## src/rtl/debounce_scan_ctrl.sv

```systemverilog
// Round-robin debounce controller: one shared prescaler services one channel per tick.
// Define DBSCAN_STICKY_IRQ_EN to add the sticky o_irq / i_irq_clr pair.
module debounce_scan_ctrl #(
  parameter  int N_CH        = 4,
  parameter  int SYNC_STAGES = 2,
  parameter  int PRESCALE_L2 = 8,
  parameter  int CNT_L2      = 4,
  localparam int CH_W        = (N_CH > 1) ? $clog2(N_CH) : 1
) (
  input  logic            i_clk,
  input  logic            i_rst_n,
  input  logic [N_CH-1:0] i_din,
  output logic [N_CH-1:0] o_state,
  output logic            o_evt_valid,
  output logic [CH_W-1:0] o_evt_ch,
  output logic            o_evt_rise,
  input  logic            i_evt_ready
`ifdef DBSCAN_STICKY_IRQ_EN
  ,
  output logic            o_irq,
  input  logic            i_irq_clr
`endif
);

  localparam logic [CH_W-1:0] LAST_CH = CH_W'(N_CH - 1);

  logic [N_CH-1:0]        sync_q [SYNC_STAGES];
  logic [N_CH-1:0]        s;
  logic [PRESCALE_L2-1:0] presc_q;
  logic                   tick;

  logic [CH_W-1:0]        ptr_q, ptr_d;
  logic [CNT_L2-1:0]      cnt_q [N_CH];
  logic [CNT_L2-1:0]      cnt_d [N_CH];
  logic [N_CH-1:0]        state_q, state_d;

  logic                   evt_valid_q;
  logic [CH_W-1:0]        evt_ch_q;
  logic                   evt_rise_q;

  logic s_cur, mismatch, cnt_full, flip, stall, advance, load;

  always_ff @(posedge i_clk or negedge i_rst_n) begin
    if (!i_rst_n) begin
      for (int k = 0; k < SYNC_STAGES; k++) sync_q[k] <= '0;
    end else begin
      sync_q[0] <= i_din;
      for (int k = 1; k < SYNC_STAGES; k++) sync_q[k] <= sync_q[k-1];
    end
  end

  assign s = sync_q[SYNC_STAGES-1];

  always_ff @(posedge i_clk or negedge i_rst_n) begin
    if (!i_rst_n) presc_q <= '0;
    else          presc_q <= presc_q + 1'b1;
  end

  assign tick = &presc_q;

  assign s_cur    = s[ptr_q];
  assign mismatch = s_cur ^ state_q[ptr_q];
  assign cnt_full = &cnt_q[ptr_q];
  assign flip     = tick & mismatch & cnt_full;
  // A flip that cannot be reported freezes the scan so the same channel retries next tick.
  assign stall    = flip & evt_valid_q & ~i_evt_ready;
  assign advance  = tick & ~stall;
  assign load     = flip & ~stall;

  assign ptr_d = !advance            ? ptr_q :
                 (ptr_q == LAST_CH)  ? '0    : ptr_q + 1'b1;

  for (genvar gi = 0; gi < N_CH; gi++) begin : g_ch
    logic sel;
    assign sel          = advance && (ptr_q == CH_W'(gi));
    assign cnt_d[gi]    = !sel                   ? cnt_q[gi] :
                          (mismatch && !cnt_full) ? cnt_q[gi] + 1'b1 : '0;
    assign state_d[gi]  = (sel && flip) ? s_cur : state_q[gi];
  end

  always_ff @(posedge i_clk or negedge i_rst_n) begin
    if (!i_rst_n) begin
      ptr_q   <= '0;
      state_q <= '0;
      for (int k = 0; k < N_CH; k++) cnt_q[k] <= '0;
    end else begin
      ptr_q   <= ptr_d;
      state_q <= state_d;
      for (int k = 0; k < N_CH; k++) cnt_q[k] <= cnt_d[k];
    end
  end

  // One-deep event slot; a load in the handshake cycle replaces it without a bubble.
  always_ff @(posedge i_clk or negedge i_rst_n) begin
    if (!i_rst_n) begin
      evt_valid_q <= 1'b0;
      evt_ch_q    <= '0;
      evt_rise_q  <= 1'b0;
    end else if (load) begin
      evt_valid_q <= 1'b1;
      evt_ch_q    <= ptr_q;
      evt_rise_q  <= s_cur;
    end else if (i_evt_ready) begin
      evt_valid_q <= 1'b0;
    end
  end

  assign o_state     = state_q;
  assign o_evt_valid = evt_valid_q;
  assign o_evt_ch    = evt_ch_q;
  assign o_evt_rise  = evt_rise_q;

`ifdef DBSCAN_STICKY_IRQ_EN
  logic irq_q;

  always_ff @(posedge i_clk or negedge i_rst_n) begin
    if (!i_rst_n)       irq_q <= 1'b0;
    else if (load)      irq_q <= 1'b1;
    else if (i_irq_clr) irq_q <= 1'b0;
  end

  assign o_irq = irq_q;
`endif

endmodule

```

## config.mk

```make
export PLATFORM = asap7
export DESIGN_NAME = debounce_scan_ctrl
export DESIGN_NICKNAME = d
export VERILOG_FILES = /design/src/rtl/debounce_scan_ctrl.sv
export SDC_FILE = /design/constraint.sdc
export NUM_CORES = 1
export LEC_CHECK = 0
export BUFFER_PORTS_ARGS = -buffer_cell BUFx4_ASAP7_75t_R
export CORE_MARGIN = 1
export CORE_UTILIZATION = 55
export CORNER = BC
export DETAILED_ROUTE_END_ITERATION = 7
export PLACE_DENSITY = 0.75
export SYNTH_ARGS = -nofsm -noshare
export SYNTH_HDL_FRONTEND = slang
export SYNTH_SLANG_ARGS = --single-unit
```

## constraint.sdc

```tcl
# times in ps, capacitances in fF
create_clock -name i_clk -period 295 [get_ports i_clk]
set_input_delay 44.25 -clock i_clk [delete_from_list [all_inputs] [get_ports i_clk]]
set_output_delay 44.25 -clock i_clk [all_outputs]
set_load 5 [all_outputs]
```

==> results.cfg <==
[route]
drc = 0
ant_nets = 0
drtPass1Iterations = 4
wl_per_cell_microns = 1.57
drtIter0Drc = 29
vias = 2243
vias_per_cell = 6.58
wl_microns = 535

[sta]
clock_skew_ps = 3.80
finalHoldViolCount = 0
hold_ws_ps = 6.14
drv_slew = 0
fmax_mhz = 4150
relSlewSlack_pct = 75.8
period_share_pct = 81.7
rsz0062_at_grt = false
setup-violations-final = 0
tns_ps = 0
tightest_slew_ps = 77.3
fin_crit_ps = 241

[synth]
postSynth.asyncResetShare_pct = 100
yosys_warnings = 1
synth_common_cells = 42 x DFFASRHQNx1, 34 x INVx1, 19 x AND2x2, 19 x AND4x1, 15 x AO21x1
synth_comb_area_leader = simple AND/OR/NAND/NOR gates
yosysSeqAreaShare_pct = 47.1
yosys.area_share.simple_pct = 22.1
netlist_area_sq_um = 33.8
yosys_most_used_dff = DFFASRHQNx1
yosysMostFrequentCell = DFFASRHQNx1
synthTopCellsByArea = DFFASRHQNx1 47%, AND4x1 5.7%, AND2x2 4.9%
ys_types = 30
ys_ff_latch = 42
syn_inst = 228
synth_area_per_cell_sq_um = 0.148
post_synth_fa_ha_maj_area_fraction_pct = 0
synthXorXnorAreaFrac_pct = 2.85
synth.top_cell.area_share_pct = 47.1
synth_compound_area_share_pct = 21.3
yosysTopAreaCell = DFFASRHQNx1

[worst_setup_path]
crit_type = reg2reg
cp.arrival_ps = 269
cpLargestDelayFamily = simple AND/OR/NAND/NOR gates
startpoint = presc_q[0]
end_kind = flop
crit_buf_inv = 0
reg2regPathDepth = 6
r2r_start = presc_q[0]
crit_slowest_cell = DFFASRHQNx1
crit_path_max_fanout = 23
required_ps = 323
ff2ff_setup_slack_ps = 54
reg2reg_to = cnt_q[7]
critical_path.startpoint_type = flop
crit_cells = 6
crit_chain = OR5x1 > OR3x2 > NOR2x2 > AND4x1 > OA21x2 > AO21x2
critPathCapture = cnt_q[7]
cpPeakStageDelay_ps = 58

[global_routing]
grt_usage_pct = 7.08
grt_overflow = 0
grt_pass1_vias = 2008
grt_pass1_wl_microns = 894
grt_max_degree = 43

[floorplan]
ioPinCount = 15
rows = 28
die_h_microns = 9.84
dieWidth_microns = 9.84
die_area_sq_um = 96.8
core_area_sq_um = 58.8
start_util_pct = 57.5

[cells_and_area]
nets = 292
final_cell_area_sq_um = 38.7
syn_to_final_growth_pct = 14.5
drive_gt1_share_pct = 31.2
fill_cells = 322
num_antenna_cells = 0

[place]
placed_area_sq_um = 38.2
place.gp.congestion = 0.542
dp_hpwl_microns = 393
io_buffers = 14

[cts]
cts_hold_buffers = 0
cts_root_buf = BUFx2
cts_setup_buffers = 0
cts.path.max_buffers = 2
cts_tree = done
clk-insertion-delay-late_ps = 39
cts-resized-gates = 0
cts.sinks = 42
path_clk_slew_ps = 25
cts_buffers = 5
cts_max_level = 2

[pwr]
clkPwrFrac_pct = 38.6
peakVddDrop_mv = 2.36
power_per_cell_area_nw_per_um2 = 6410
internal-power_uw = 171
p_leak_uw = 0.0193
p_comb_share_pct = 6.6
seqPwrFrac_pct = 54.9
swShare_pct = 31.0
switchingPower_uw = 76.8

[status]
outcome = finished, final reports clean

[min_path]
min_path_type = in2reg

[flow_run]
drv_cap = 0
-- metal layers --
layer	part of all wire (%)	wire length [microns]	vias up	global-route usage, %
M1	-	-	865	-
M2	39	207	1252	16.2
M3	51	271	109	14.1
M4	7.9	42	17	2.16
M5	2.6	14	0	2.12
M6	0	0	0	0
M7	0	0	-	0
-- cell usage in the layout (no fill, tap or decap) --
cell type | synthesis | routed
OA22x2 | 4 | 4
AO21x2 | 10 | 10
BUFx4 | 0 | 14
OAI21x1 | 2 | 2
AO21x1 | 15 | 15
AND3x1 | 2 | 2
NOR2x2 | 1 | 1
OR2x2 | 4 | 4
BUFx2 | 1 | 7
AND5x1 | 3 | 3
AND2x2 | 19 | 19
NOR2x1 | 14 | 14
XNOR2x2 | 1 | 1
DFFASRHQNx1 | 42 | 42
AOI21x1 | 1 | 1
OR4x1 | 3 | 3
OR3x1 | 7 | 7
TIEHIx1 | 1 | 42
AOI211x1 | 4 | 4
AO22x1 | 2 | 2
INVx2 | 1 | 1
OR3x2 | 1 | 1
AOI22x1 | 1 | 1
INVx1 | 34 | 34
BUFx3 | 5 | 2
XOR2x2 | 5 | 5
AND4x1 | 19 | 19
OA21x2 | 14 | 14
OR5x1 | 5 | 5
AO211x2 | 6 | 6
-- power by group through the flow --
stage               Clock (uW)  Combinational [uW]  Sequential [uW]
floorplan                    0                9.05              140
global placement             0                16.1              140
detailed placement           0                16.1              141
CTS                       96.9                16.1              136
global route               102                17.4              136
finish                    95.6                16.2              136
-- area by class of cell --
cell class              count  area, sq um  area share (%)
well taps                  56         1.63            4.22
flip-flops and latches     42         15.9            41.2
multi-input cells         143         15.6            40.4
repair buffers             16         1.60            4.15
clock buffers               7        0.510            1.32
inverters                  35         1.55            4.00
tie cells                  42         1.84            4.75
-- sequential cells by signal, indices dropped and copies added (netlist names) --
signal / flops
cnt_q: 16
presc_q: 8
o_state: 4
s: 4
sync_q: 4
o_evt_ch: 2
ptr_q: 2
o_evt_rise: 1
o_evt_valid: 1
-- logic make-up (layout without fill, tap and decap cells) --
kind of cell | count (synthesis) | in the layout
AO/OA/AOI/OAI | 59 | 59
other | 1 | 42
AND/OR/NAND/NOR | 78 | 78
flip-flops | 42 | 42
XOR/XNOR | 6 | 6
buffers and inverters | 42 | 58
-- worst min-delay path by stage --
stage | from | to | slack (ps) | depth (start not counted)
5_1_grt | i_din[2] | sync_q[6] | 4 | 1
3_5_place_dp | sync_q[5] | s[1] | 32 | 1
6_report | i_din[0] | sync_q[4] | 6 | 1
2_1_floorplan | i_rst_n | cnt_q[0] | 27 | 0
3_3_place_gp | sync_q[4] | s[0] | 32 | 1
4_1_cts | i_din[2] | sync_q[6] | 6 | 1
-- stage by stage --
stage	setup WS [ps]	utilization (%)	total power, uW	std cells
2_1_floorplan	76.3	-	149	269
3_3_place_gp	64.7	64.9	157	334
3_5_place_dp	59.9	64.9	157	334
4_1_cts	56.6	65.8	249	341
5_1_grt	49.8	65.8	256	341
6_report	53.9	65.8	248	341
-- worst reg2reg max path, delay by kind of cell, from the launching register on --
kind	cells	stage delay, ps
AOI/OAI and AO/OA	2	28
DFF	1	58
and+or+nand+nor	4	144
Note: power is estimated with default switching activity, not from simulation.
